Note: the PDK is modified. The flow below ran on IHP SG13G2 with a modified .lib file, in which the cells' delays, pin capacitances and power were randomly rescaled. The results are therefore not those of the original IHP SG13G2. The other PDK files (.lef, .gds, wire RC) are unchanged.

### src/rtl/clkdiv_pkg.sv
// rtl/clkdiv_pkg.sv - shared types, widths and helpers for the programmable clock-enable generator
package clkdiv_pkg;

    localparam int DIVW_DEFAULT = 28;
    localparam int CH_W_MAX     = 4;
    localparam int DIV_W_MAX    = 32;

    // One pending divisor update; fields sized for the largest legal configuration.
    typedef struct packed {
        logic [CH_W_MAX-1:0]  ch;
        logic [DIV_W_MAX-1:0] div;
    } cfg_req_t;

    // Low-phase length of the square output: floor(d/2) cycles.
    function automatic logic [DIV_W_MAX-1:0] div_half(input logic [DIV_W_MAX-1:0] d);
        return d >> 1;
    endfunction

endpackage

### src/rtl/clkdiv_if.sv
// rtl/clkdiv_if.sv - divisor update request channel with master/slave views
interface clkdiv_if
    import clkdiv_pkg::*;
#(
    parameter int CH   = 4,
    parameter int DIVW = DIVW_DEFAULT
);
    localparam int CHW = (CH > 1) ? $clog2(CH) : 1;

    logic            cfg_valid;
    logic            cfg_ready;
    logic [CHW-1:0]  cfg_ch;
    logic [DIVW-1:0] cfg_div;

    modport master (
        output cfg_valid,
        output cfg_ch,
        output cfg_div,
        input  cfg_ready
    );

    modport slave (
        input  cfg_valid,
        input  cfg_ch,
        input  cfg_div,
        output cfg_ready
    );

endinterface

### src/rtl/clkdiv_chan.sv
// rtl/clkdiv_chan.sv - one divider channel; square output built only when CLKDIV_SQUARE_EN is defined
module clkdiv_chan
    import clkdiv_pkg::*;
#(
    parameter int              DIVW    = DIVW_DEFAULT,
    parameter logic [DIVW-1:0] DEF_DIV = DIVW'(100)
) (
    input  logic            mclk,
    input  logic            clr_n,
    input  logic            sync,
    input  logic            apply,
    input  logic [DIVW-1:0] new_div,
    output logic            apply_ok,
    output logic            tick,
    output logic            clk_out
);

    logic [DIVW-1:0] cnt_q, cnt_d;
    logic [DIVW-1:0] div_q, div_d;
    logic            tick_q, tick_d;
    logic            last;

    // Terminal edge closes the current period; a new divisor may only land here,
    // on a restart, or while the channel is idle, so periods are never cut short.
    assign last     = (div_q != '0) && (cnt_q == div_q - 1'b1);
    assign apply_ok = sync || (div_q == '0) || last;

    // Counter, divisor and tick next-state.
    always_comb begin
        cnt_d  = cnt_q;
        div_d  = div_q;
        tick_d = 1'b0;
        if (sync) begin
            cnt_d = '0;
        end else if (div_q == '0) begin
            cnt_d = '0;
        end else if (last) begin
            cnt_d  = '0;
            tick_d = 1'b1;
        end else begin
            cnt_d = cnt_q + 1'b1;
        end
        if (apply && apply_ok) begin
            div_d = new_div;
        end
    end

    // Counter, divisor and tick registers.
    always_ff @(posedge mclk or negedge clr_n) begin
        if (!clr_n) begin
            cnt_q  <= '0;
            div_q  <= DEF_DIV;
            tick_q <= 1'b0;
        end else begin
            cnt_q  <= cnt_d;
            div_q  <= div_d;
            tick_q <= tick_d;
        end
    end

    assign tick = tick_q;

`ifdef CLKDIV_SQUARE_EN
    logic clk_q, clk_d;

    // High once the post-edge count reaches half the post-edge divisor; idle channels stay low.
    always_comb begin
        clk_d = !sync && (div_d != '0) &&
                (cnt_d >= DIVW'(div_half(DIV_W_MAX'(div_d))));
    end

    // Square output register.
    always_ff @(posedge mclk or negedge clr_n) begin
        if (!clr_n) begin
            clk_q <= 1'b0;
        end else begin
            clk_q <= clk_d;
        end
    end

    assign clk_out = clk_q;
`else
    assign clk_out = 1'b0;
`endif

endmodule

### src/rtl/clkdiv_prog.sv
// rtl/clkdiv_prog.sv - multi-channel programmable clock-enable generator top (CLKDIV_SQUARE_EN builds clk_out)
module clkdiv_prog
    import clkdiv_pkg::*;
#(
    parameter int          CH      = 4,
    parameter int          DIVW    = DIVW_DEFAULT,
    parameter int unsigned DEF_DIV = 100_000_000
) (
    input  logic          mclk,
    input  logic          clr_n,
    input  logic          sync,
    clkdiv_if.slave       cfg,
    output logic [CH-1:0] tick,
    output logic [CH-1:0] clk_out
);

    cfg_req_t      pend_q, pend_d;
    logic          ready_q, ready_d;
    logic          in_range;
    logic [CH-1:0] apply;
    logic [CH-1:0] apply_ok;

    assign in_range      = int'(cfg.cfg_ch) < CH;
    assign cfg.cfg_ready = ready_q;

    for (genvar i = 0; i < CH; i++) begin : g_ch
        // The slot is full whenever ready is low; only its target channel sees apply.
        assign apply[i] = !ready_q && (pend_q.ch == CH_W_MAX'(i)) && apply_ok[i];

        clkdiv_chan #(
            .DIVW    (DIVW),
            .DEF_DIV (DIVW'(DEF_DIV))
        ) u_chan (
            .mclk     (mclk),
            .clr_n    (clr_n),
            .sync     (sync),
            .apply    (apply[i]),
            .new_div  (DIVW'(pend_q.div)),
            .apply_ok (apply_ok[i]),
            .tick     (tick[i]),
            .clk_out  (clk_out[i])
        );
    end

    // Pending slot: fill on a handshake, free on the edge the target channel takes it.
    // Out-of-range channels complete the handshake but are dropped.
    always_comb begin
        pend_d  = pend_q;
        ready_d = ready_q;
        if (!ready_q) begin
            if (|apply) begin
                ready_d = 1'b1;
            end
        end else if (cfg.cfg_valid && in_range) begin
            pend_d.ch  = CH_W_MAX'(cfg.cfg_ch);
            pend_d.div = DIV_W_MAX'(cfg.cfg_div);
            ready_d    = 1'b0;
        end
    end

    // Pending slot and ready registers.
    always_ff @(posedge mclk or negedge clr_n) begin
        if (!clr_n) begin
            pend_q  <= '0;
            ready_q <= 1'b1;
        end else begin
            pend_q  <= pend_d;
            ready_q <= ready_d;
        end
    end

endmodule

### src/flat_wrapper.sv
// flat-port wrapper written by rule: the top's interface ports become plain ports
module clkdiv_prog_flat import clkdiv_pkg::*;
#(
    parameter int          CH      = 4,
    parameter int          DIVW    = DIVW_DEFAULT,
    parameter int unsigned DEF_DIV = 100_000_000
)
  (mclk, clr_n, sync, tick, clk_out, cfg_cfg_valid, cfg_cfg_ch, cfg_cfg_div, cfg_cfg_ready);
  clkdiv_if #(.CH(CH), .DIVW(DIVW)) cfg_i ();
  input  logic mclk;
  input  logic clr_n;
  input  logic sync;
  output logic [CH-1:0] tick;
  output logic [CH-1:0] clk_out;
  input wire logic [$bits(cfg_i.cfg_valid)-1:0] cfg_cfg_valid;
  input wire logic [$bits(cfg_i.cfg_ch)-1:0] cfg_cfg_ch;
  input wire logic [$bits(cfg_i.cfg_div)-1:0] cfg_cfg_div;
  output wire logic [$bits(cfg_i.cfg_ready)-1:0] cfg_cfg_ready;
  assign cfg_i.cfg_valid = cfg_cfg_valid;
  assign cfg_i.cfg_ch = cfg_cfg_ch;
  assign cfg_i.cfg_div = cfg_cfg_div;
  assign cfg_cfg_ready = cfg_i.cfg_ready;
  clkdiv_prog #(.CH(CH), .DIVW(DIVW), .DEF_DIV(DEF_DIV)) u_core (.mclk(mclk), .clr_n(clr_n), .sync(sync), .cfg(cfg_i), .tick(tick), .clk_out(clk_out));
endmodule
### config.mk
export PLATFORM = ihp-sg13g2
export DESIGN_NAME = clkdiv_prog_flat
export DESIGN_NICKNAME = d
export VERILOG_FILES = /design/src/rtl/clkdiv_pkg.sv /design/src/rtl/clkdiv_if.sv /design/src/rtl/clkdiv_chan.sv /design/src/rtl/clkdiv_prog.sv /design/src/flat_wrapper.sv
export SDC_FILE = /design/constraint.sdc
export NUM_CORES = 1
export LEC_CHECK = 0
export BUFFER_PORTS_ARGS = -buffer_cell sg13g2_buf_4
export CAP_MARGIN = 20
export CORE_UTILIZATION = 58
export DETAILED_ROUTE_END_ITERATION = 8
export LIB_FILES = /design/modified/sg13g2_stdcell_typ_1p20V_25C.lib
export MAX_ROUTING_LAYER = Metal4
export PLACE_DENSITY = 0.79
export SLEW_MARGIN = 20
export SYNTH_ARGS = -nofsm -noshare
export SYNTH_HDL_FRONTEND = slang
export SYNTH_HIERARCHICAL = 1
export SYNTH_SLANG_ARGS = --single-unit
### constraint.sdc
create_clock -name mclk -period 4.3 [get_ports mclk]
set_input_delay 0.645 -clock mclk [delete_from_list [all_inputs] [get_ports mclk]]
set_output_delay 0.645 -clock mclk [all_outputs]
set_load 0.05 [all_outputs]
### ihp-sg13g2_excerpts/config.mk
# Excerpt of ihp-sg13g2/config.mk
# A value set with ?= is a default, which the design's own settings replace.
export DONT_USE_CELLS += \
sg13g2_lgcp_1 \
sg13g2_sighold \
sg13g2_slgcp_1 \
sg13g2_dfrbp_2
export IO_PLACER_V ?= Metal2
export IO_PLACER_H ?= Metal3
export MIN_ROUTING_LAYER    ?= Metal2
export MAX_ROUTING_LAYER    ?= Metal5
### ihp-sg13g2_excerpts/tech.lef
# Excerpt of ihp-sg13g2/lef/sg13g2_tech.lef
LAYER Metal2
  TYPE ROUTING ;
  DIRECTION VERTICAL ;
  PITCH 0.48 ;
  WIDTH 0.20 ;
END Metal2
LAYER Metal3
  TYPE ROUTING ;
  DIRECTION HORIZONTAL ;
  PITCH 0.42 ;
  WIDTH 0.20 ;
END Metal3
LAYER Metal4
  TYPE ROUTING ;
  DIRECTION VERTICAL ;
  PITCH 0.48 ;
  WIDTH 0.20 ;
END Metal4
LAYER Metal5
  TYPE ROUTING ;
  DIRECTION HORIZONTAL ;
  PITCH 0.42 ;
  WIDTH 0.20 ;
END Metal5
# Excerpt of ihp-sg13g2/lef/sg13g2_stdcell.lef
SITE CoreSite
  CLASS CORE ;
  SIZE 0.48 BY 3.78 ;
END CoreSite
### ihp-sg13g2_excerpts/setRC.tcl
# Excerpt of ihp-sg13g2/setRC.tcl
# Resistance in kohm and capacitance in pF, per um of wire. Final timing uses extracted values instead.
set_layer_rc -layer Metal2 -resistance 2.53519E-03 -capacitance 1.69121E-04
set_layer_rc -layer Metal3 -resistance 1.54329E-03 -capacitance 1.82832E-04
set_layer_rc -layer Metal4 -resistance 6.31424E-04 -capacitance 1.66454E-04
set_layer_rc -layer Metal5 -resistance 6.84051E-04 -capacitance 8.57431E-05
set_wire_rc -signal -resistance 2.07259E-03 -capacitance 1.73072E-04
set_wire_rc -clock -resistance 2.48603E-03 -capacitance 1.44812E-04
### ihp-sg13g2_excerpts/modified/cells.lib
/* modified .lib: these are not the original PDK's values */
/* Excerpt of the modified library that the flow read. It holds, for a selection of cell families,
   the type with the most total area after synthesis of run 1. Some cells of the worst setup path
   after synthesis of run 1 are included. Some of that path's arcs have their delay table, with only
   the index points near the path's slews and loads. Of an arc's conditions, only those that set its
   delay on the path are kept. The other tables are samples, cut to their first index points. Other
   cells, attributes and tables are omitted. */
/* /design/modified/sg13g2_stdcell_typ_1p20V_25C.lib (modified) */
library (sg13g2_stdcell_typ_1p20V_25C) {
  delay_model : table_lookup;
  capacitive_load_unit (1,pf);
  leakage_power_unit : "1pW";
  time_unit : "1ns";
  voltage_unit : "1V";
  nom_voltage : 1.2;
  power_lut_template (POWER_7x7ds1) {
    variable_1 : input_transition_time;
    variable_2 : total_output_net_capacitance;
  }
  lu_table_template (TIMING_DELAY_7x7ds1) {
    variable_1 : input_net_transition;
    variable_2 : total_output_net_capacitance;
  }
  power_lut_template (passive_POWER_7x1ds1) {
    variable_1 : input_transition_time;
  }
  cell (sg13g2_a221oi_1) {
    area : 14.5152;
    cell_leakage_power : 217.841;
    pin (Y) {
      direction : "output";
      function : "!((A1*A2)+(B1*B2)+C1)";
      timing () {
        related_pin : "A1";
        timing_sense : negative_unate;
        timing_type : combinational;
        cell_rise (TIMING_DELAY_7x7ds1) {
          index_1 ("0.0186, 0.0966, 0.174");
          index_2 ("0.001, 0.0234, 0.039");
          values ( \
            "0.155913, 0.448731, 0.649585", \
            "0.1973, 0.493188, 0.694541", \
            "0.226024, 0.526699, 0.72848" \
          );
        }
      }
    }
    pin (A1) {
      direction : "input";
      capacitance : 0.0026699;
    }
    pin (A2) {
      direction : "input";
      capacitance : 0.00270222;
    }
    pin (B1) {
      direction : "input";
      capacitance : 0.00263208;
    }
    pin (B2) {
      direction : "input";
      capacitance : 0.00271853;
    }
    pin (C1) {
      direction : "input";
      capacitance : 0.00257031;
    }
  }
  cell (sg13g2_and2_1) {
    area : 9.072;
    cell_leakage_power : 194.03;
    pin (X) {
      direction : "output";
      function : "(A*B)";
      timing () {
        related_pin : "A";
        timing_sense : positive_unate;
        timing_type : combinational;
        cell_rise (TIMING_DELAY_7x7ds1) {
          index_1 ("0.0186, 0.0966, 0.174");
          index_2 ("0.001, 0.0234");
          values ( \
            "0.078231, 0.159397", \
            "0.116215, 0.198529", \
            "0.141141, 0.22443" \
          );
        }
      }
    }
    pin (A) {
      direction : "input";
      capacitance : 0.00269511;
    }
    pin (B) {
      direction : "input";
      capacitance : 0.00268829;
    }
  }
  cell (sg13g2_buf_1) {
    area : 7.2576;
    cell_leakage_power : 119.142;
    pin (X) {
      direction : "output";
      function : "A";
      timing () {
        related_pin : "A";
        timing_sense : positive_unate;
        timing_type : combinational;
        cell_rise (TIMING_DELAY_7x7ds1) {
          index_1 ("0.0186, 0.0966");
          index_2 ("0.001, 0.0234");
          values ( \
            "0.0675932, 0.156828", \
            "0.112845, 0.20295" \
          );
        }
        cell_fall (TIMING_DELAY_7x7ds1) {
          index_1 ("0.0186, 0.0966, 0.174, 0.3294");
          index_2 ("0.001, 0.0234, 0.039");
          values ( \
            "0.0716697, 0.146732, 0.194173", \
            "0.116255, 0.193305, 0.240836", \
            "0.143373, 0.222311, 0.26999", \
            "0.180506, 0.264641, 0.312191" \
          );
        }
      }
    }
    pin (A) {
      direction : "input";
      capacitance : 0.00174281;
    }
  }
  cell (sg13g2_dfrbpq_1) {
    area : 48.9888;
    cell_leakage_power : 663.671;
    pin (Q) {
      direction : "output";
      function : "IQ";
      timing () {
        related_pin : "CLK";
        timing_sense : non_unate;
        timing_type : rising_edge;
        cell_fall (TIMING_DELAY_7x7ds1) {
          index_1 ("0.0186, 0.0966, 0.174");
          index_2 ("0.001, 0.0234");
          values ( \
            "0.186685, 0.253033", \
            "0.232192, 0.298692", \
            "0.262784, 0.329249" \
          );
        }
      }
    }
    pin (CLK) {
      direction : "input";
      capacitance : 0.00271429;
      internal_power () {
        rise_power (passive_POWER_7x1ds1) {
          index_1 ("0.0186, 0.0966");
          values ( \
            "0.0152446, 0.0147115" \
          );
        }
      }
    }
    pin (D) {
      direction : "input";
      capacitance : 0.00139123;
    }
    pin (RESET_B) {
      direction : "input";
      capacitance : 0.00498493;
    }
    ff (IQ,IQN) {
      clear : "RESET_B'";
      clocked_on : "CLK";
      next_state : "D";
    }
  }
  cell (sg13g2_inv_1) {
    area : 5.4432;
    cell_leakage_power : 107.105;
    pin (Y) {
      direction : "output";
      function : "!(A)";
      timing () {
        related_pin : "A";
        timing_sense : negative_unate;
        timing_type : combinational;
        cell_rise (TIMING_DELAY_7x7ds1) {
          index_1 ("0.0186, 0.0966, 0.174");
          index_2 ("0.001, 0.0234, 0.039");
          values ( \
            "0.0388673, 0.160455, 0.242179", \
            "0.0752851, 0.240746, 0.325726", \
            "0.0934781, 0.304347, 0.399238" \
          );
        }
      }
    }
    pin (A) {
      direction : "input";
      capacitance : 0.00215059;
    }
  }
  cell (sg13g2_mux2_1) {
    area : 18.144;
    cell_leakage_power : 431.093;
    pin (X) {
      direction : "output";
      function : "(!S*A0)+(S*A1)";
      timing () {
        related_pin : "S";
        timing_sense : negative_unate;
        timing_type : combinational;
        when : "(A0 * !A1)";
        cell_fall (TIMING_DELAY_7x7ds1) {
          index_1 ("0.0966, 0.174, 0.3294, 0.6408");
          index_2 ("0.001, 0.0234");
          values ( \
            "0.233909, 0.323676", \
            "0.262842, 0.352448", \
            "0.304344, 0.394078", \
            "0.365047, 0.454814" \
          );
        }
      }
    }
    pin (A0) {
      direction : "input";
      capacitance : 0.00197419;
    }
    pin (A1) {
      direction : "input";
      capacitance : 0.00204807;
    }
    pin (S) {
      direction : "input";
      capacitance : 0.00358572;
    }
  }
  cell (sg13g2_nand3_1) {
    area : 9.072;
    cell_leakage_power : 88.9285;
    pin (Y) {
      direction : "output";
      function : "!(A*B*C)";
      internal_power () {
        related_pin : "C";
        rise_power (POWER_7x7ds1) {
          index_1 ("0.0186, 0.0966");
          index_2 ("0.001, 0.0234");
          values ( \
            "0.00339942, 0.00341665", \
            "0.00309254, 0.00326243" \
          );
        }
      }
    }
    pin (A) {
      direction : "input";
      capacitance : 0.00273578;
    }
    pin (B) {
      direction : "input";
      capacitance : 0.00285902;
    }
    pin (C) {
      direction : "input";
      capacitance : 0.00283021;
    }
  }
  cell (sg13g2_nand4_1) {
    area : 10.8864;
    pin (Y) {
      direction : "output";
      function : "!(A*B*C*D)";
      timing () {
        related_pin : "C";
        timing_sense : negative_unate;
        timing_type : combinational;
        cell_fall (TIMING_DELAY_7x7ds1) {
          index_1 ("0.0186, 0.0966, 0.174, 0.3294");
          index_2 ("0.001, 0.0234, 0.039");
          values ( \
            "0.136998, 0.444807, 0.656744", \
            "0.181373, 0.496686, 0.709345", \
            "0.21238, 0.541784, 0.755643", \
            "0.25818, 0.622784, 0.843472" \
          );
        }
      }
    }
    pin (A) {
      direction : "input";
      capacitance : 0.00272748;
    }
    pin (B) {
      direction : "input";
      capacitance : 0.00285982;
    }
    pin (C) {
      direction : "input";
      capacitance : 0.00287762;
    }
    pin (D) {
      direction : "input";
      capacitance : 0.00284937;
    }
  }
  cell (sg13g2_nor3_1) {
    area : 9.072;
    cell_leakage_power : 186.365;
    pin (Y) {
      direction : "output";
      function : "!(A+B+C)";
      internal_power () {
        related_pin : "C";
        rise_power (POWER_7x7ds1) {
          index_1 ("0.0186, 0.0966");
          index_2 ("0.001, 0.0234");
          values ( \
            "0.0032716, 0.00363148", \
            "0.00312293, 0.0033952" \
          );
        }
      }
    }
    pin (A) {
      direction : "input";
      capacitance : 0.00292065;
    }
    pin (B) {
      direction : "input";
      capacitance : 0.00293159;
    }
    pin (C) {
      direction : "input";
      capacitance : 0.0028118;
    }
  }
  cell (sg13g2_nor4_2) {
    area : 21.7728;
    pin (Y) {
      direction : "output";
      function : "!(A+B+C+D)";
      timing () {
        related_pin : "A";
        timing_sense : negative_unate;
        timing_type : combinational;
        cell_rise (TIMING_DELAY_7x7ds1) {
          index_1 ("0.174, 0.3294");
          index_2 ("0.001, 0.0468");
          values ( \
            "0.254501, 0.716546", \
            "0.292055, 0.773517" \
          );
        }
      }
    }
    pin (A) {
      direction : "input";
      capacitance : 0.00558611;
    }
    pin (B) {
      direction : "input";
      capacitance : 0.00554565;
    }
    pin (C) {
      direction : "input";
      capacitance : 0.0055019;
    }
    pin (D) {
      direction : "input";
      capacitance : 0.00536795;
    }
  }
  cell (sg13g2_o21ai_1) {
    area : 9.072;
    cell_leakage_power : 207.69;
    pin (Y) {
      direction : "output";
      function : "!((A1+A2)*B1)";
      timing () {
        related_pin : "A1";
        timing_sense : negative_unate;
        timing_type : combinational;
        cell_rise (TIMING_DELAY_7x7ds1) {
          index_1 ("0.0186, 0.0966");
          index_2 ("0.001, 0.0234");
          values ( \
            "0.0755309, 0.252699", \
            "0.107744, 0.289316" \
          );
        }
      }
    }
    pin (A1) {
      direction : "input";
      capacitance : 0.00273096;
    }
    pin (A2) {
      direction : "input";
      capacitance : 0.00270589;
    }
    pin (B1) {
      direction : "input";
      capacitance : 0.0025998;
    }
  }
  cell (sg13g2_or4_1) {
    area : 14.5152;
    cell_leakage_power : 174.994;
    pin (X) {
      direction : "output";
      function : "(A+B+C+D)";
      timing () {
        related_pin : "A";
        timing_sense : positive_unate;
        timing_type : combinational;
        cell_rise (TIMING_DELAY_7x7ds1) {
          index_1 ("0.0186, 0.0966");
          index_2 ("0.001, 0.0234, 0.039");
          values ( \
            "0.0803845, 0.163257, 0.215837", \
            "0.13165, 0.21434, 0.266938" \
          );
        }
      }
    }
    pin (A) {
      direction : "input";
      capacitance : 0.00181149;
    }
    pin (B) {
      direction : "input";
      capacitance : 0.001748;
    }
    pin (C) {
      direction : "input";
      capacitance : 0.00172507;
    }
    pin (D) {
      direction : "input";
      capacitance : 0.0016676;
    }
  }
  cell (sg13g2_tielo) {
    area : 7.2576;
    cell_leakage_power : 61.8974;
    pin (L_LO) {
      direction : "output";
      function : "0";
    }
  }
  cell (sg13g2_xnor2_1) {
    area : 14.5152;
    cell_leakage_power : 262.935;
    pin (Y) {
      direction : "output";
      function : "!(A^B)";
      timing () {
        related_pin : "A";
        timing_sense : non_unate;
        timing_type : combinational;
        cell_rise (TIMING_DELAY_7x7ds1) {
          index_1 ("0.0186, 0.0966");
          index_2 ("0.001, 0.0234");
          values ( \
            "0.0815942, 0.279622", \
            "0.122907, 0.327875" \
          );
        }
      }
    }
    pin (A) {
      direction : "input";
      capacitance : 0.00545314;
    }
    pin (B) {
      direction : "input";
      capacitance : 0.00493566;
    }
  }
}
(results with the modified .lib)
; ---- Word level (Yosys, flattened, before mapping)
; Cells that the tools add are included.
[totals]
out_inout_bits = 9
word_cells = 93
ff_bits = 259
[op_classes]
eq_ne = 7
n_reduce_logical = 36
n_addsub = 8
n_mux = 27
[ops]
columns = operator, count
row1 = two-way mux 28 bit, 12
row2 = "adder 28 x 1 -> 28 bit, second input constant", 4
row3 = == test 28 bit, 4
row4 = zero test 28 bit, 4
row5 = nonzero test 28 bit, 4
row6 = "subtractor 28 x 1 -> 28 bit, second input constant", 4
row7 = logical AND 1 bit, 16
row8 = two-way mux 1 bit, 15
row9 = logical OR 1 bit, 8
row10 = "== test 2 bit, second input constant", 2
row11 = zero test 4 bit, 1
row12 = OR reduction 4 bit, 1
row13 = "== test 2 x 1 -> 1 bit, second input constant", 1
row14 = AND reduction 2 bit, 1
row15 = zero test 1 bit, 1

; ---- Depth between registers and ports, before layout
; Gate-level depths: netlist of run 1.
[depth]
ltp_word = 8
depth_mapped = 20
mapped_depth_nobuf = 14

; ---- Cells and area by module
; Netlist of run 1, hierarchy kept.
[by_module_without_submodules]
columns = mod, area_per_inst_um2, seq_area_each_um2, instances, cells_each
row1 = clkdiv_chan, 8638.2, 2792.4, 4, 626
row2 = clkdiv_prog, 2260.7, 1518.7, 1, 79

; ---- Worst setup path before layout of run 1
; No wires, ideal clock.
[synth_path]
path_kind = register -> register
start = register u_core.g_ch[3].u_chan.div_q[0]
end = register u_core.g_ch[3].u_chan.div_q[21]
path_slack_ps = -87
required_time_ps = 4136
setup_time_ps = 164
path_stages_with_launch = 20
n_path_buf = 5
synth_period_minus_slack_ps = 4387
t_arrival_ps = 4224
path_cell_list = dfrbpq_1 buf_1 nor4_2 nand2_2 nor4_2 mux2_1 nor4_1 nand4_1 buf_8 nor3_2 buf_8 nand2b_1 nand4_1 inv_1 buf_1 inv_1 buf_1 nor3_1 nand3_1 nand3_1
[synth_via]
elab_chain_len = 6
word_cells_on_any_way = 9
classes_between = add/sub: 1 / eq/ne: 1 / reduce/logical: 7
[synth_rtl]
columns = item, line_no
row1 = "start, declared", clkdiv_chan.sv:19  ; logic [DIVW-1:0] div_q, div_d;
row2 = "start signal, assigned", clkdiv_chan.sv:56  ; div_q <= div_d;
row3 = subtractor 28 x 1 -> 28 bit, clkdiv_chan.sv:25  ; assign last = (div_q != '0) && (cnt_q == div_q - 1'b1);
row4 = == test 28 bit, clkdiv_chan.sv:25
row5 = logical AND 1 bit, clkdiv_chan.sv:25
row6 = logical OR 1 bit (*), clkdiv_chan.sv:26  ; assign apply_ok = sync || (div_q == '0) || last;
row7 = net u_core.apply_ok[3], clkdiv_prog.sv:21  ; logic [CH-1:0] apply_ok;
row8 = logical AND 1 bit (*), clkdiv_prog.sv:28  ; assign apply[i] = !ready_q && (pend_q.ch == CH_W_MAX'(i)) && apply_ok[i];
row9 = net u_core.apply[3], clkdiv_prog.sv:20  ; logic [CH-1:0] apply;
row10 = logical AND 1 bit (*), clkdiv_chan.sv:43  ; if (apply && apply_ok) begin
; The timed path passes the listed nets; every way through them passes the cells marked *.
; A chain may end at the register's enable or synchronous reset.

; ---- Final worst setup path of run 1
[layout_path]
start = register u_core.g_ch[3].u_chan.div_q[0]
end = register u_core.g_ch[3].u_chan.div_q[9]
; Same word-level chain as after synthesis.

; ---- Use of the excerpt's cells after synthesis of run 1
[synth_cell_usage]
columns = cell_type, count, total_area_um2
row1 = dfrbpq_1, 259, 12688.1
row2 = nand3_1, 236, 2141.0
row3 = nor3_1, 220, 1995.8
row4 = xnor2_1, 136, 1974.1
row5 = a221oi_1, 116, 1683.8
row6 = buf_1, 204, 1480.6
row7 = o21ai_1, 146, 1324.5
row8 = or4_1, 76, 1103.2
row9 = and2_1, 108, 979.8
row10 = mux2_1, 52, 943.5
row11 = nand4_1, 69, 751.2
row12 = inv_1, 80, 435.5
row13 = nor4_2, 16, 348.4
row14 = tielo, 4, 29.0
row15 = other types (24), 861, 8935.5
row16 = total, 2583, 36813.7

; ---- Worst setup path after synthesis of run 1, arc by arc
; No wires, ideal clock.
[synth_path_start]
path_kind = register -> register
launch_clk_at_ns = 0.0000
[synth_arcs]
columns = cell_type, arc, edge_in_out, input_transition_ns, fanout, load_pF, cell_delay_ns, t_out_ns
row1 = dfrbpq_1, CLK to Q, rise to fall, 0.0000, 1, 0.0017, 0.1780, 0.1780
row2 = buf_1, A to X, fall to fall, 0.0200, 7, 0.0206, 0.1381, 0.3160
row3 = nor4_2, B to Y, fall to rise, 0.0973, 3, 0.0116, 0.3251, 0.6411
row4 = nand2_2, B to Y, rise to fall, 0.2703, 7, 0.0230, 0.2670, 0.9081
row5 = nor4_2, A to Y, fall to rise, 0.1861, 4, 0.0122, 0.3705, 1.2786
row6 = mux2_1, S to X, rise to fall, 0.2969, 1, 0.0027, 0.3023, 1.5809
row7 = nor4_1, D to Y, fall to rise, 0.0479, 2, 0.0057, 0.2269, 1.8078
row8 = nand4_1, C to Y, rise to fall, 0.2753, 1, 0.0065, 0.3285, 2.1363
row9 = buf_8, A to X, fall to fall, 0.2246, 9, 0.0212, 0.1961, 2.3324
row10 = nor3_2, B to Y, fall to rise, 0.0439, 2, 0.0097, 0.1855, 2.5179
row11 = buf_8, A to X, rise to rise, 0.1696, 10, 0.0389, 0.1799, 2.6978
row12 = nand2b_1, A_N to Y, rise to rise, 0.0534, 1, 0.0030, 0.1259, 2.8237
row13 = nand4_1, C to Y, rise to fall, 0.0673, 2, 0.0046, 0.2155, 3.0392
row14 = inv_1, A to Y, fall to rise, 0.1629, 1, 0.0018, 0.0978, 3.1370
row15 = buf_1, A to X, rise to rise, 0.0790, 8, 0.0206, 0.1815, 3.3185
row16 = inv_1, A to Y, rise to fall, 0.1269, 7, 0.0145, 0.1822, 3.5007
row17 = buf_1, A to X, fall to fall, 0.1321, 10, 0.0294, 0.2249, 3.7256
row18 = nor3_1, B to Y, fall to rise, 0.1342, 1, 0.0030, 0.2029, 3.9286
row19 = nand3_1, C to Y, rise to fall, 0.1502, 1, 0.0028, 0.1838, 4.1124
row20 = nand3_1, B to Y, fall to rise, 0.1261, 1, 0.0014, 0.1112, 4.2236
[synth_path_end]
t_arrival_ns = 4.2236
required_time_ns = 4.1363
path_slack_ns = -0.0872

(results with the modified .lib)
==> out/results.tsv, run 1 <==
metric	value	unit
grt_max_degree	9	
cp_slowest_cell	nand4_1	
antennaDiodeCount	0	
hold_depth	1	
wl_metal3	33220	µm
wl_metal4	8180	µm
hold_violations	0	
min_period_over_period	101.7	%
reg2reg_to	u_core/g_ch[3].u_chan/div_q[9]	
rrSetupSlack	-0.07	ns
start_util	58.67	%
dr.max_layer_used	Metal4	
drv_slew	0	
n_fill_cell	3074	
viasPerCell	7.172	
seqPwrFrac	55.9	%
dp_hpwl	59690	µm
placedCellCount	2665	
drv_cap	0	
violations	negative setup slack	
crit_path_end_kind	register	
period_minus_slack	4.372	ns
power_switching	2.421	mW
synth_area_per_cell	14.25	µm²
path_class	reg -> reg	
drv_fanout	0	
powerDensity	246.2	mW/mm²
clock_path_buffers	3	
outcome	finished with violations	
tapCellCount	0	
ctsHtreeMaxLevel	3	
nets	2856	
required	4.53	ns
area_growth	10.57	%
p_clk_share	20.7	%
pwr-share-comb	23.4	%
clock_latency	0.43	ns
grt_pass1_vias	18690	
antenna_found_initial	0	
final_cell_mix	buf_1, dfrbpq_1, nand3_1, nor3_1, nor2_1	
syn_inst	2583	
slew_headroom	79.15	%
ff2ff_path_depth	16	
ant_nets	0	
ir_worst_vdd	4.897	mV
clkTransAtPathRegs	0.04	ns
vias	20280	
leakage	1874	nW
core	0.06275	mm²
fin_skew	0.02339	ns
crit_chain	nor4_2, nand2_2, buf_8, nor4_2, mux2_1, nor4_2, nand4_1, nor3_2, nand2b_1, nand4_1, inv_2, inv_4, buf_8, buf_1, a221oi_1, nand3_1	
routed_wl	80360	µm
drc	0	
rsz0062_at_grt	yes	
path_buf_inv	5	
slowest_delay	0.38	ns
cell_internal_pwr	7.600	mW
hp-start	u_core/pend_q[13]	
hold-worst-slack	0.4391	ns
yosys_warnings	8	
instances_no_fill	2828	
die_area	0.08233	mm²
synth_fp_nets	2617	
fin_setup_tns	-0.2442	ns
port_buffers	38	
startpoint_type	register	
critPathMostFrequentCell	nor4_2	
sw_frac_of_total	24.16	%
worstPathArrival	4.60	ns
cts_tree	done	
die_h	286.9	µm
drt_iter0_markers	2015	
cts_sinks	259	
overflow	0	
min_path_type	reg -> reg	
final_common_cell	buf_1	
worst_slack	-0.07215	ns
ys_ff_latch	259	
final_util	64.87	%
r2r-start	u_core/g_ch[3].u_chan/div_q[0]	
drt-metal2-wl	38950	µm
grt_pass1_wl	122900	µm
crit_fanout	5	
critPathTopFamily	simple AND/OR/NAND/NOR gates	
wl_per_cell	28.41	µm
finalSetupViolCount	8	
ios	43	
firstDrtPassIters	5	
drive_above_1_share	11.14	%
yosys.cell_types.count	38	
cts_root_buffer	buf_8	
fp-row-count	66	
fmax	228.7	MHz
numCtsBuffers	42	
gp_congestion	0.5850	
synth-seq-area-share	34.47	%
min_to	u_core/pend_q[13]	
die_w	286.9	µm
tightest_slew	0.5228	ns
grt_use_total	16.82	%
syn_area	0.03681	mm²
cts_hold_buf	0	
worst register-to-register path, delay by kind of cell (launching register included):
family	cells	stage delay [ns]
AND/OR/NAND/NOR	9	2.51
multiplexers	1	0.31
flip-flops	1	0.24
AO/OA/AOI/OAI	1	0.29
buffers and inverters	5	0.83
timing repair:
action                                  4_1_cts  5_1_grt
gates resized for setup                       4      155
endpoints found under the setup margin       39      151
endpoints found under the hold margin         0        0
setup buffers                                47       75
pin swaps                                    14      121
cells by family after synthesis:
kind of cell	count (synthesis)	synth area share, %
xor gates and xnor gates	208	8.201
buffers and inverters	407	9.813
and+or+nand+nor	1326	34.90
other	4	0.07886
DFF	259	34.47
AOI/OAI and AO/OA	326	9.925
muxes	53	2.617
layer usage:
metal | GRT usage, % | vias to the layer above
Metal4 | 1.212 | 0
Metal5 | - | -
Metal1 | - | 9781
Metal3 | 17.99 | 1231
Metal2 | 30.96 | 9271
how the worst max path moves through the flow:
| stage | from | endpoint | slack [ns] | cells past startpoint |
|---|---|---|---|---|
| finish | u_core/g_ch[3].u_chan/div_q[0] | u_core/g_ch[3].u_chan/div_q[9] | -0.07 | 16 |
| CTS | u_core/g_ch[3].u_chan/div_q[8] | u_core/g_ch[3].u_chan/div_q[26] | 0.01 | 17 |
| floorplan | u_core/g_ch[1].u_chan/div_q[0] | u_core/g_ch[1].u_chan/div_q[21] | 0.002 | 19 |
| global placement | u_core/g_ch[3].u_chan/div_q[8] | u_core/g_ch[3].u_chan/div_q[26] | 0.1 | 17 |
| global route | u_core/g_ch[3].u_chan/div_q[0] | u_core/g_ch[3].u_chan/div_q[9] | -0.32 | 17 |
| detailed placement | u_core/g_ch[1].u_chan/div_q[8] | u_core/g_ch[1].u_chan/div_q[2] | -0.12 | 16 |
sequential cells by signal, summed over array words and instances, names as in the netlist:
name / count
u_core/g_ch.u_chan/cnt_q: 112
u_core/g_ch.u_chan/div_q: 112
u_core/pend_q: 30
u_core/g_ch.u_chan/tick: 4
u_core/cfg.cfg_ready: 1
area by class of cell:
type / instances / area, µm² / area share (%)
inverters: 80 / 450.0 / 1.105
repair buffers: 522 / 4541 / 11.16
flip-flops and latches: 259 / 12700 / 31.21
tie cells: 4 / 29.03 / 0.07132
multi-input cells: 1913 / 20910 / 51.36
clock buffers: 50 / 2072 / 5.090
synth_stat cells:
cell	n	area, µm²
dfrbpq_1	259	12690
nand3_1	236	2141
nor3_1	220	1996
buf_1	204	1481
nor2_1	178	1292
nand2_1	170	1234
o21ai_1	146	1325
xnor2_1	136	1974
a221oi_1	116	1684
and2_1	108	979.8
inv_1	80	435.5
or4_1	76	1103
xor2_1	72	1045
nand4_1	69	751.2
buf_2	64	580.6
mux2_1	52	943.5
nor3_2	49	800.2
nor2b_1	48	435.5
a21oi_1	40	362.9
buf_4	40	580.6
and4_1	29	420.9
nand2b_1	29	263.1
nor4_1	29	315.7
or2_1	24	217.7
nor4_2	16	348.4
buf_8	15	353.8
a21o_1	12	152.4
a22oi_1	12	130.2
and3_1	12	152.4
nand2_2	8	87.09
nor2_2	8	87.09
or3_1	8	101.6
buf_16	4	181.4
nand2b_2	4	58.06
nand3b_1	4	50.80
tielo	4	29.03
mux2_2	1	19.96
nor2b_2	1	12.70
power groups by stage:
stage / registers [mW] / clock network [mW] / logic, mW
floorplan: 5.33 / 0 / 1.72
global placement: 5.62 / 0 / 2.03
detailed placement: 5.64 / 0 / 2.12
CTS: 5.59 / 2.08 / 2.15
global route: 5.66 / 2.17 / 2.54
finish: 5.61 / 2.07 / 2.35
per-stage QoR:
stage	cell area [µm²]	total power, mW	setup slack, ns
5_1_grt	40700	10.38	-0.3242
3_5_place_dp	36900	7.755	-0.1163
3_3_place_gp	36900	7.649	0.09765
6_report	40700	10.02	-0.07215
4_1_cts	39350	9.818	0.01410
2_1_floorplan	36820	7.051	0.002188
Power figures use the tool's default switching activity.
==> inputs of run 2 (changes only) <==
--- a/config.mk
+++ b/config.mk
@@ -7,11 +7,11 @@
 export LEC_CHECK = 0
 export BUFFER_PORTS_ARGS = -buffer_cell sg13g2_buf_4
 export CAP_MARGIN = 20
-export CORE_UTILIZATION = 58
+export CORE_UTILIZATION = 45
 export DETAILED_ROUTE_END_ITERATION = 8
 export LIB_FILES = /design/modified/sg13g2_stdcell_typ_1p20V_25C.lib
 export MAX_ROUTING_LAYER = Metal4
-export PLACE_DENSITY = 0.79
+export PLACE_DENSITY = 0.66
 export SLEW_MARGIN = 20
 export SYNTH_ARGS = -nofsm -noshare
 export SYNTH_HDL_FRONTEND = slang
(results with the modified .lib)
==> out/results.tsv, run 2 (synthesis results as in run 1) <==
metric	value	unit
ant_nets	0	
gp_congestion	0.6048	
ios	43	
startpoint_type	register	
grt_pass1_wl	127600	µm
final_cell_mix	buf_1, dfrbpq_1, nand3_1, nor3_1, nor2_1	
worst_slack	-0.06469	ns
pre_cts_ws	-0.3694	ns
crit_fanout	8	
drv_cap	0	
rsz0062_at_grt	yes	
clock_latency	0.37	ns
nets	2881	
leakage	3054	nW
ff2ff_path_depth	19	
slew_headroom	68.39	%
fp-row-count	75	
outcome	finished with violations	
antenna_found_initial	0	
firstDrtPassIters	5	
min_path_type	reg -> reg	
hold_violations	0	
drv_fanout	0	
placedCellCount	2700	
drive_above_1_share	11.64	%
clkTransAtPathRegs	0.03	ns
drv_slew	0	
reg_top3	u_core/g_ch.u_chan/cnt_q x112, u_core/g_ch.u_chan/div_q x112, u_core/pend_q x30	
final_util	50.53	%
fin_skew	0.007547	ns
area_growth	11.13	%
antennaDiodeCount	0	
crit_path_end_kind	register	
required	4.47	ns
drc	0	
crit_start	u_core/g_ch[3].u_chan/div_q[1]	
clock_path_buffers	3	
dp_hpwl	63570	µm
fmax	229.1	MHz
instances_no_fill	2853	
overflow	0	
tightest_slew	0.7925	ns
period_minus_slack	4.365	ns
ir_worst_vdd	6.008	mV
finalSetupViolCount	9	
drt_iter0_markers	1715	
violations	negative setup slack	
die_h	321.0	µm
rrSetupSlack	-0.06	ns
start_util	45.47	%
die_area	0.1031	mm²
viasPerCell	7.075	
wl_per_cell	29.36	µm
tapCellCount	0	
cts_root_buffer	buf_16	
vias	20180	
grt_pass1_vias	19040	
reg2reg_to	u_core/g_ch[3].u_chan/div_q[14]	
worstPathArrival	4.54	ns
min_period_over_period	101.5	%
cts_hold_buf	0	
core	0.08097	mm²
powerDensity	249.9	mW/mm²
cp-endpoint	u_core/g_ch[3].u_chan/div_q[14]	
r2r-start	u_core/g_ch[3].u_chan/div_q[1]	
ctsHtreeMaxLevel	3	
cts_sinks	259	
final_common_cell	buf_1	
port_buffers	38	
die_w	321.0	µm
grt_max_degree	9	
routed_wl	83760	µm
cts_tree	done	
numCtsBuffers	42	
path_class	reg -> reg	
grt_use_total	14.05	%
[run 2: cell count changes in the layout (fill, tap and decap cells not counted), moves of 3 or more]
cell      change
dfrbpq_2      -3
nand2_2      +11
dfrbpq_1      +3
nor2_1        -5
buf_2        +19
buf_1        +17
nor3_2       -10
nand2_1      -11
inv_2         +3
buf_8        -21
nor3_1       +10
nor2_2        +5
buf_16        +8
[run 2: final cells by class]
| class | count | area [µm²] |
|---|---|---|
| Fill cell | 4617 | 40050 |
| Sequential cell | 259 | 12700 |
| Multi-Input combinational cell | 1913 | 20920 |
| Clock buffer | 50 | 2268 |
| Tie cell | 4 | 29.03 |
| Timing Repair Buffer | 547 | 4538 |
| Inverter | 80 | 457.2 |
[run 2: timing repair]
action                                  4_1_cts  5_1_grt
hold endpoints to repair                      0        0
gates resized for setup                      11      144
pin swaps                                    19      126
endpoints found under the setup margin       62      112
setup buffers                                22       81
[run 2: where the power goes]
part	internal, mW	switching (mW)
Sequential	5.15	0.450
Clock	1.52	0.727
Combinational	1.08	1.30
Total	7.74	2.48
[run 2: how the worst min path moves through the flow]
stage	startpoint	to	slack [ns]	cells past startpoint
final	u_core/pend_q[23]	u_core/pend_q[23]	0.40	1
after detailed placement	u_core/pend_q[23]	u_core/pend_q[23]	0.39	1
after CTS	u_core/pend_q[23]	u_core/pend_q[23]	0.40	1
after global placement	u_core/pend_q[22]	u_core/pend_q[22]	0.39	1
after global routing	u_core/pend_q[23]	u_core/pend_q[23]	0.41	1
after floorplan	u_core/pend_q[33]	u_core/pend_q[33]	0.40	1
[run 2: routing by layer]
| metal | up-vias | wire length (µm) | GRT usage (%) |
|---|---|---|---|
| Metal1 | 9820 | - | - |
| Metal2 | 9265 | 41610 | 25.25 |
| Metal3 | 1099 | 35370 | 15.46 |
| Metal4 | 0 | 6780 | 1.053 |
| Metal5 | - | 0 | - |
[run 2: metrics by stage]
step	hold slack (ns)	power, mW	cell area (µm²)	TNS [ns]
after floorplan	0.4015	7.051	36820	0
after global placement	0.3882	7.755	37160	-0.5637
after detailed placement	0.3933	7.829	37160	-7.772
after CTS	0.4044	10.06	39680	0
after global routing	0.4102	10.58	40910	-10.01
final	0.3994	10.22	40910	-0.1297
[run 2: worst max-delay path, stage by stage (launching register included)]
cell and delay [ns]:
dfrbpq_2 0.23, buf_8 0.11, or4_1 0.30, buf_1 0.14
buf_1 0.10, nand2_2 0.08, a21o_1 0.19, nand3_1 0.24
nor4_2 0.39, nand4_1 0.37, buf_2 0.22, nor3_2 0.14
nand2b_1 0.24, nand4_1 0.31, inv_2 0.23, inv_8 0.13
buf_8 0.15, buf_1 0.13, a221oi_1 0.25, nand3_1 0.20
